[src/rtl/idma_aw_sched_pkg.sv]
// idma_aw_sched_pkg: shared types and helpers for the AW credit scheduler
package idma_aw_sched_pkg;

    typedef enum logic {IDLE, LOCKED} state_e;

    typedef struct packed {
        logic [7:0]  id;
        logic [31:0] addr;
        logic [7:0]  len;
    } aw_chan_t;

    function automatic int unsigned cnt_width(input int unsigned max_in_flight);
        return $clog2(max_in_flight + 1);
    endfunction

endpackage

[src/rtl/idma_credit_counter.sv]
// idma_credit_counter: saturating outstanding-write counter with underflow detection
module idma_credit_counter
    import idma_aw_sched_pkg::*;
#(
    parameter int unsigned MaxInFlight = 4,
    localparam int unsigned CntW = cnt_width(MaxInFlight)
) (
    input  logic            clk_i,
    input  logic            rst_ni,
    input  logic            inc_i,
    input  logic            dec_i,
    output logic [CntW-1:0] cnt_o,
    output logic            full_o,
    output logic            err_o
);

    logic [CntW-1:0] cnt_q;

    assign cnt_o  = cnt_q;
    assign full_o = cnt_q == CntW'(MaxInFlight);
    assign err_o  = dec_i && cnt_q == '0;

    // a paired inc/dec cancels; an erroneous dec leaves the count untouched
    always_ff @(posedge clk_i or negedge rst_ni) begin
        if (!rst_ni) cnt_q <= '0;
        else if (inc_i && !dec_i && !full_o) cnt_q <= cnt_q + CntW'(1);
        else if (dec_i && !inc_i && !err_o) cnt_q <= cnt_q - CntW'(1);
    end

endmodule

[src/rtl/idma_aw_credit_scheduler.sv]
// idma_aw_credit_scheduler: round-robin, credit-limited sharing of one AXI AW port
module idma_aw_credit_scheduler
    import idma_aw_sched_pkg::*;
#(
    parameter int unsigned NumChannels = 2,
    parameter int unsigned MaxInFlight = 4,
    parameter int unsigned AxiIdWidth  = 2,
    parameter type axi_aw_chan_t = aw_chan_t
) (
    input  logic                   clk_i,
    input  logic                   rst_ni,
    input  axi_aw_chan_t           aw_req_i [NumChannels],
    input  logic [NumChannels-1:0] aw_valid_i,
    output logic [NumChannels-1:0] aw_ready_o,
    output axi_aw_chan_t           aw_req_o,
    output logic                   aw_valid_o,
    input  logic                   aw_ready_i,
    input  logic                   b_valid_i,
    input  logic                   b_ready_i,
    input  logic [AxiIdWidth-1:0]  b_id_i,
    output logic [NumChannels-1:0] credit_empty_o,
    output logic                   err_o,
    output logic                   busy_o
);

    localparam int unsigned IdxW = $clog2(NumChannels);

    state_e                 state_q;
    logic [IdxW-1:0]        rr_q, gnt_q, win, gnt, idx;
    logic                   win_vld, gnt_vld, aw_hs, b_hs, b_bad, err_q;
    logic [NumChannels-1:0] elig, full, inc, dec, cnt_err, nz;

    assign elig = aw_valid_i & ~full;

    // scan downwards so the lowest offset from rr_q is the last, winning assignment
    always_comb begin
        win     = '0;
        win_vld = 1'b0;
        idx     = '0;
        for (int k = NumChannels - 1; k >= 0; k--) begin
            idx = IdxW'((int'(rr_q) + k) % NumChannels);
            if (elig[idx]) begin
                win     = idx;
                win_vld = 1'b1;
            end
        end
    end

    assign gnt     = (state_q == LOCKED) ? gnt_q : win;
    assign gnt_vld = (state_q == LOCKED) ? aw_valid_i[gnt_q] : win_vld;
    assign aw_hs   = gnt_vld && aw_ready_i;
    assign b_hs    = b_valid_i && b_ready_i;
    assign b_bad   = b_hs && 32'(b_id_i) >= NumChannels;

    always_comb begin
        aw_req_o              = aw_req_i[gnt];
        aw_req_o.id           = '0;
        aw_req_o.id[IdxW-1:0] = gnt;
    end

    assign aw_valid_o     = gnt_vld;
    assign credit_empty_o = full;
    assign err_o          = err_q;
    assign busy_o         = aw_valid_o || |nz;

    for (genvar i = 0; i < NumChannels; i++) begin : g_ch
        logic [cnt_width(MaxInFlight)-1:0] cnt;
        assign aw_ready_o[i] = aw_hs && gnt == IdxW'(i);
        assign inc[i]        = aw_hs && gnt == IdxW'(i);
        assign dec[i]        = b_hs && b_id_i == AxiIdWidth'(i);
        assign nz[i]         = |cnt;
        idma_credit_counter #(.MaxInFlight(MaxInFlight)) u_cnt (
            .clk_i  (clk_i),
            .rst_ni (rst_ni),
            .inc_i  (inc[i]),
            .dec_i  (dec[i]),
            .cnt_o  (cnt),
            .full_o (full[i]),
            .err_o  (cnt_err[i])
        );
    end

    // the lock holds a stalled grant so valid and payload stay stable until accepted
    always_ff @(posedge clk_i or negedge rst_ni) begin
        if (!rst_ni) begin
            state_q <= IDLE;
            gnt_q   <= '0;
            rr_q    <= '0;
            err_q   <= 1'b0;
        end else begin
            err_q <= err_q || b_bad || |cnt_err;
            if (aw_hs) rr_q <= (gnt == IdxW'(NumChannels - 1)) ? '0 : gnt + IdxW'(1);
            if (state_q == IDLE && win_vld && !aw_ready_i) begin
                state_q <= LOCKED;
                gnt_q   <= win;
            end else if (state_q == LOCKED && aw_hs) begin
                state_q <= IDLE;
            end
        end
    end

endmodule

[config.mk]
export PLATFORM = ihp-sg13g2
export DESIGN_NAME = idma_aw_credit_scheduler
export DESIGN_NICKNAME = d
export VERILOG_FILES = /design/src/rtl/idma_aw_sched_pkg.sv /design/src/rtl/idma_credit_counter.sv /design/src/rtl/idma_aw_credit_scheduler.sv
export SDC_FILE = /design/constraint.sdc
export NUM_CORES = 1
export LEC_CHECK = 0
export ABC_AREA = 1
export ABC_CLOCK_PERIOD_IN_PS = 1300
export BUFFER_PORTS_ARGS = -buffer_cell sg13g2_buf_4
export CAP_MARGIN = 20
export CORE_ASPECT_RATIO = 0.8
export CORE_MARGIN = 20
export CORE_UTILIZATION = 30
export DETAILED_ROUTE_END_ITERATION = 16
export GPL_TIMING_DRIVEN = 0
export PLACE_DENSITY = 0.69
export SYNTH_ARGS = -nofsm -noshare
export SYNTH_HDL_FRONTEND = slang
export SYNTH_SLANG_ARGS = --single-unit
[constraint.sdc]
create_clock -name clk_i -period 1.3 [get_ports clk_i]
set_clock_uncertainty 0.05 [all_clocks]
set_input_delay 0.13 -clock clk_i [delete_from_list [all_inputs] [get_ports clk_i]]
set_output_delay 0.13 -clock clk_i [all_outputs]
set_load 0.02 [all_outputs]
==> results of run 1 <==
## synth_stat cells (all sizes together)
master and instances:
nand4 4, mux2 40, xnor2 3, nor3 3, buf 17, nand2 28
dfrbpq 10, o21ai 3, nand3 9, tielo 1, inv 22, nor2b 2
nor2 11, nand2b 1, nor4 2, a21oi 10
## area by class of cell
type	count	area (um2)
timing repair buffer	175	2550
fill	324	1900
multi-input combinational	116	1470
sequential	10	497
buffer	16	223
inverter	22	127
tie	7	50.8
clock buffer	3	43.5
## cells by family (layout without fill, tap and decap cells)
family	after synthesis	in the layout	synth area share
and+or+nand+nor	60	60	0.246
muxes	40	40	0.329
buffers and inverters	39	216	0.127
AOI/OAI and AO/OA	13	13	0.0535
DFF	10	10	0.222
xor gates and xnor gates	3	3	0.0197
other	1	7	0.00329
## state kept, by name (all words and copies together) (netlist names)
register and flops:
g_ch.u_cnt.cnt_o 6, gnt_q 1, err_o 1, state_q 1
rr_q 1
## power groups by stage
stage | Clock [mW] | Sequential (mW) | Combinational, mW
6_report | 0.157 | 0.688 | 3.71
3_5_place_dp | 0 | 0.693 | 2.70
5_1_grt | 0.166 | 0.695 | 3.93
4_1_cts | 0.158 | 0.685 | 3.40
3_3_place_gp | 0 | 0.692 | 2.65
2_1_floorplan | 0 | 0.675 | 1.61
## critical path, stage by stage (launching register included)
cell,delay (ps)
dfrbpq_2,200
nor2_2,40
nand2_2,40
buf_2,80
buf_8,70
nand2_2,40
nand2_2,30
nand2_2,50
nand2_2,40
nand2_2,90
buf_2,100
nor2_2,70
nand3_1,90
buf_4,110
nand2_2,40
nand3_1,70
nand2_1,50
nand2_1,50
## worst paths after layout
| check | start | end | slack (ps) | depth (start not counted) |
|---|---|---|---|---|
| worst max-delay path | g_ch[0].u_cnt.cnt_o[1] | g_ch[0].u_cnt.cnt_o[2] | -130 | 17 |
| worst min-delay path | rst_ni | rr_q | 90 | 1 |
| worst max register to register | g_ch[0].u_cnt.cnt_o[1] | g_ch[0].u_cnt.cnt_o[2] | -130 | 17 |
| min in group clk_i | b_valid_i | err_o | 110 | 3 |
| max in group asynchronous | rst_ni | g_ch[1].u_cnt.cnt_o[2] | 780 | 2 |
| worst min register to register | rr_q | rr_q | 260 | 2 |
## routing by layer
metal	up-vias	part of all wire	track usage
Metal3	29	0.48	0.139
Metal4	0	0.014	0
Metal1	907	-	-
Metal2	781	0.50	0.188
Metal5	-	0	0
## repair_timing
| item | CTS | global route |
|---|---|---|
| endpoints found under the setup margin | 47 | 51 |
| cloned | 0 | 0 |
| pin swaps | 9 | 10 |
| gates resized for setup | 39 | 17 |
| setup buffers | 23 | 11 |
## metrics by stage
stage	power (mW)	TNS [ps]	utilization	instances
6_report	4.56	-3320	0.723	349
4_1_cts	4.24	-2750	0.693	339
3_5_place_dp	3.40	-12570	0.622	314
3_3_place_gp	3.34	-1800	0.616	308
5_1_grt	4.79	-8050	0.723	349
2_1_floorplan	2.28	0	-	172
==> flow_metrics.tcl, run 1 <==
set metrics [dict create \
    grt_pass1_wl_um 13800 \
    cp.required_ps 1310 \
    p_sw_mw 1.64 \
    portBuffers 136 \
    internal_power_mw 2.91 \
    p_per_area_mw_per_mm2 918 \
    final_area_mm2 0.00496 \
    grt_pass1_vias 1724 \
    hp-class "input port to asynchronous set/reset pin" \
    viasPerCell 4.92 \
    fp-row-count 19 \
    drive_gt1_frac 0.544 \
    worst_pin_slew_ps 363 \
    dr.pass1.iters 4 \
    synth_cells 166 \
    clock.fmax_mhz 699 \
    cts_tree "built" \
    combinationalPowerShare 0.815 \
    pre_cts_ws_ps -430 \
    finalHoldViolations 0 \
    wl_per_cell_um 28.6 \
    antenna_found_initial 0 \
    critical_path_class "register to register" \
    vias 1717 \
    finalSetupViolCount 49 \
    coreArea_mm2 0.00686 \
    track_usage 0.0805 \
    cap_violations 0 \
    leakagePower_nw 179 \
    num_io_pins 160 \
    startpoint_type "register" \
    place_area_mm2 0.00427 \
    routed_wl_um 9980 \
    root_buffer "buf_4" \
    wl_metal2_um 5030 \
    cp-end-kind "register" \
    die_y_um 117 \
    irDropWorstVdd_mv 10.9 \
    antenna_cells 0 \
    switching_share 0.360 \
    start_util 0.322 \
    grt_setup_unrepaired "yes" \
    fin_nets 456 \
    mostFrequentLayoutCell "buf_4" \
    synth.distinct_cells 22 \
    n_tap_cell 0 \
    yosysWarnings 1 \
    power.share.sequential 0.151 \
    synthDominantCellAreaShare 0.329 \
    numClockSinks 10 \
    yosys-top-cells-area "mux2_1 (33%), dfrbpq_1 (22%), nand2_1 (5.9%), inv_1 (5.2%), nand2_2 (4.9%)" \
    dieArea_mm2 0.0159 \
    path_clk_slew_ps 40 \
    syn_area_mm2 0.00221 \
    wl_metal3_um 4810 \
    area_growth_pct 125 \
    dr.first_iter.drc_count 65 \
    slew_viol_final 0 \
    setup_slack_ps -131 \
    post-dp-hpwl_um 8660 \
    failed_checks "negative setup slack" \
    ant_nets 0 \
    relSlewSlack 0.855 \
    yosysSeqAreaShare 0.222 \
    clk_path_buf_depth 2 \
    cts_buffers 3 \
    gp_congestion 0.535 \
    clkPwrFrac 0.034 \
    fin_crit_ps 1430 \
    period_share 1.10 \
    synth_seq_cells 10 \
    route.metal4.wl_um 140 \
    grt_max_degree 9 \
    hold_buffers 0 \
    final_cell_mix "buf_4 (134), mux2_1 (40), buf_1 (34), inv_1 (20)" \
    arrival_ps 1440 \
    gr-total-overflow 0 \
    drt_drc_violations_left 0 \
    drv_fanout 0 \
    syn-mean-instance-area_um2 13.3 \
    cts_htree_levels 1 \
    hold_slack_ps 89.1 \
    status "finished, violations left" \
    die_w_um 136 \
    path_max_fanout 6 \
    clkLatencyLatePin_ps 170 \
    synth_area_leader_cell "mux2_1" \
]
No activity file was read; power rests on OpenSTA's default activity.
==> run 2: changes to the inputs <==
--- a/config.mk
+++ b/config.mk
@@ -11,3 +11,2 @@
 export CAP_MARGIN = 20
-export CORE_ASPECT_RATIO = 0.8
 export CORE_MARGIN = 20
==> constraint.sdc (replaced) <==
create_clock -name clk_i -period 1.3 [get_ports clk_i]
set_clock_uncertainty 0.05 [all_clocks]
set_input_delay 0.26 -clock clk_i [delete_from_list [all_inputs] [get_ports clk_i]]
set_output_delay 0.26 -clock clk_i [all_outputs]
set_load 0.02 [all_outputs]
==> flow_metrics.tcl, run 2 (synthesis gave the netlist of run 1 again) <==
set metrics [dict create \
    status "finished, violations left" \
    failed_checks "negative setup slack" \
    drt_drc_violations_left 0 \
    mostFrequentLayoutCell "buf_4" \
    area_growth_pct 128 \
    irDropWorstVdd_mv 11.2 \
    gp_congestion 0.582 \
    vias 1722 \
    cp_slowest_stage_delay_ps 200 \
    cp-end-kind "output port" \
    internal_power_mw 3.01 \
    grt_max_degree 9 \
    start_util 0.325 \
    p_sw_mw 1.68 \
    grt_pass1_vias 1799 \
    slew_viol_final 0 \
    cp.required_ps 990 \
    fin_nets 459 \
    combinationalPowerShare 0.818 \
    clock.fmax_mhz 648 \
    cts_htree_levels 1 \
    wl_metal3_um 3510 \
    rr_startpoint "g_ch[0].u_cnt.cnt_o[1]" \
    reg2reg_slack_ps -190 \
    route.metal4.wl_um 119 \
    period_share 1.19 \
    power_mw 4.68 \
    dr.pass1.iters 4 \
    r2r-end "g_ch[0].u_cnt.cnt_o[1]" \
    path_cells "nor2_2 -> nand2_2 -> nand3_1 -> nand3_1 -> nand2_2 -> buf_8 -> buf_8 -> buf_16 -> mux2_1 -> buf_8" \
    pre_cts_ws_ps -566 \
    wl_per_cell_um 29.9 \
    num_io_pins 160 \
    crit_family "simple AND/OR/NAND/NOR gates" \
    antenna_cells 0 \
    routed_wl_um 10500 \
    coreArea_mm2 0.00678 \
    cpMostUsedCell "buf_8" \
    hold_buffers 0 \
    fin_crit_ps 1540 \
    n_tap_cell 0 \
    clkPwrFrac 0.034 \
    finalHoldViolations 0 \
    track_usage 0.0875 \
    p_per_area_mw_per_mm2 931 \
    dr.first_iter.drc_count 85 \
    crit_buf_inv 4 \
    worst_path_max_delay_cell "dfrbpq_2" \
    startpoint_type "register" \
    setup_slack_ps -244 \
    arrival_ps 1230 \
    wl_metal2_um 6900 \
    grt_setup_unrepaired "yes" \
    gr-total-overflow 0 \
    cap_violations 0 \
    drive_gt1_frac 0.571 \
    tns_ps -10050 \
    path_max_fanout 8 \
    antenna_found_initial 0 \
    root_buffer "buf_4" \
    portBuffers 136 \
    worst-r2r-cell-count 18 \
    hp-class "input port to asynchronous set/reset pin" \
    critical_path_class "register to output port" \
    clk_path_buf_depth 2 \
    worst_pin_slew_ps 397 \
    path_clk_slew_ps 40 \
    cts_tree "built" \
    grt_pass1_wl_um 14600 \
    relSlewSlack 0.842 \
    largest_register_ffs 6 \
    nFillCells 336 \
    ant_nets 0 \
    die_w_um 126 \
    viasPerCell 4.89 \
    numClockSinks 10 \
    final_cell_mix "buf_4 (132), mux2_1 (40), buf_1 (31), inv_1 (19), nand2_2 (17)" \
    power.share.sequential 0.149 \
    die_y_um 126 \
    fp-row-count 21 \
    drv_fanout 0 \
    cts_buffers 3 \
    dieArea_mm2 0.0158 \
    clkLatencyLatePin_ps 170 \
    post-dp-hpwl_um 8760 \
    leakagePower_nw 166 \
    fin_util 0.741 \
    switching_share 0.358 \
    finalSetupViolCount 51 \
]
run 2: changes by cell type in the layout (fill, tap and decap cells not counted), moves of 2 or more:
cell	previous run	this run
buf_1	34	31
buf_2	7	14
buf_4	134	132
nand2_1	14	11
nand2_2	14	17
run 2: layout make-up:
type                            count  area (um2)  area share
Inverter                           22         129      0.0256
Clock buffer                        3        43.5     0.00866
Timing Repair Buffer              178        2580       0.514
Multi-Input combinational cell    116        1480       0.294
Sequential cell                    10         499      0.0992
Tie cell                            7        50.8      0.0101
Buffer                             16         243      0.0484
run 2: through the flow:
| stage | hold WS [ps] | cell area (um2) | std cells |
|---|---|---|---|
| floorplan | 222 | 2250 | 172 |
| global placement | 238 | 4220 | 308 |
| CTS | 218 | 4760 | 344 |
| finish | 216 | 5030 | 352 |
| detailed placement | 242 | 4270 | 314 |
| global route | 212 | 5030 | 352 |
run 2: worst max-delay path by stage:
stage                    to  depth (start not counted)              startpoint
2_1_floorplan   aw_req_o[0]                          8  g_ch[0].u_cnt.cnt_o[0]
3_3_place_gp    aw_req_o[6]                          9  g_ch[0].u_cnt.cnt_o[0]
3_5_place_dp    aw_req_o[6]                         11           aw_valid_i[1]
4_1_cts        aw_req_o[13]                         10  g_ch[0].u_cnt.cnt_o[1]
5_1_grt        aw_req_o[21]                         10  g_ch[0].u_cnt.cnt_o[1]
6_report        aw_req_o[4]                         10  g_ch[0].u_cnt.cnt_o[1]
run 2: repair_timing:
item | in CTS | in global routing
resized for setup | 41 | 30
pin swaps | 13 | 12
endpoints found under the setup margin | 48 | 51
setup buffers | 29 | 15
cloned | 0 | 0
run 2: power by group through the flow:
| stage | sequential [mW] | clock, mW | combinational [mW] |
|---|---|---|---|
| after global placement | 0.694 | 0 | 2.64 |
| after detailed placement | 0.695 | 0 | 2.71 |
| after floorplan | 0.675 | 0 | 1.61 |
| final | 0.696 | 0.157 | 3.83 |
| after CTS | 0.686 | 0.160 | 3.36 |
| after global routing | 0.709 | 0.174 | 4.03 |
run 2: metal layers:
metal,vias to the layer above,share of wire,global-route usage
Metal1,914,-,-
Metal2,778,0.66,0.259
Metal3,30,0.33,0.110
Metal4,0,0.011,0
Metal5,-,0,0
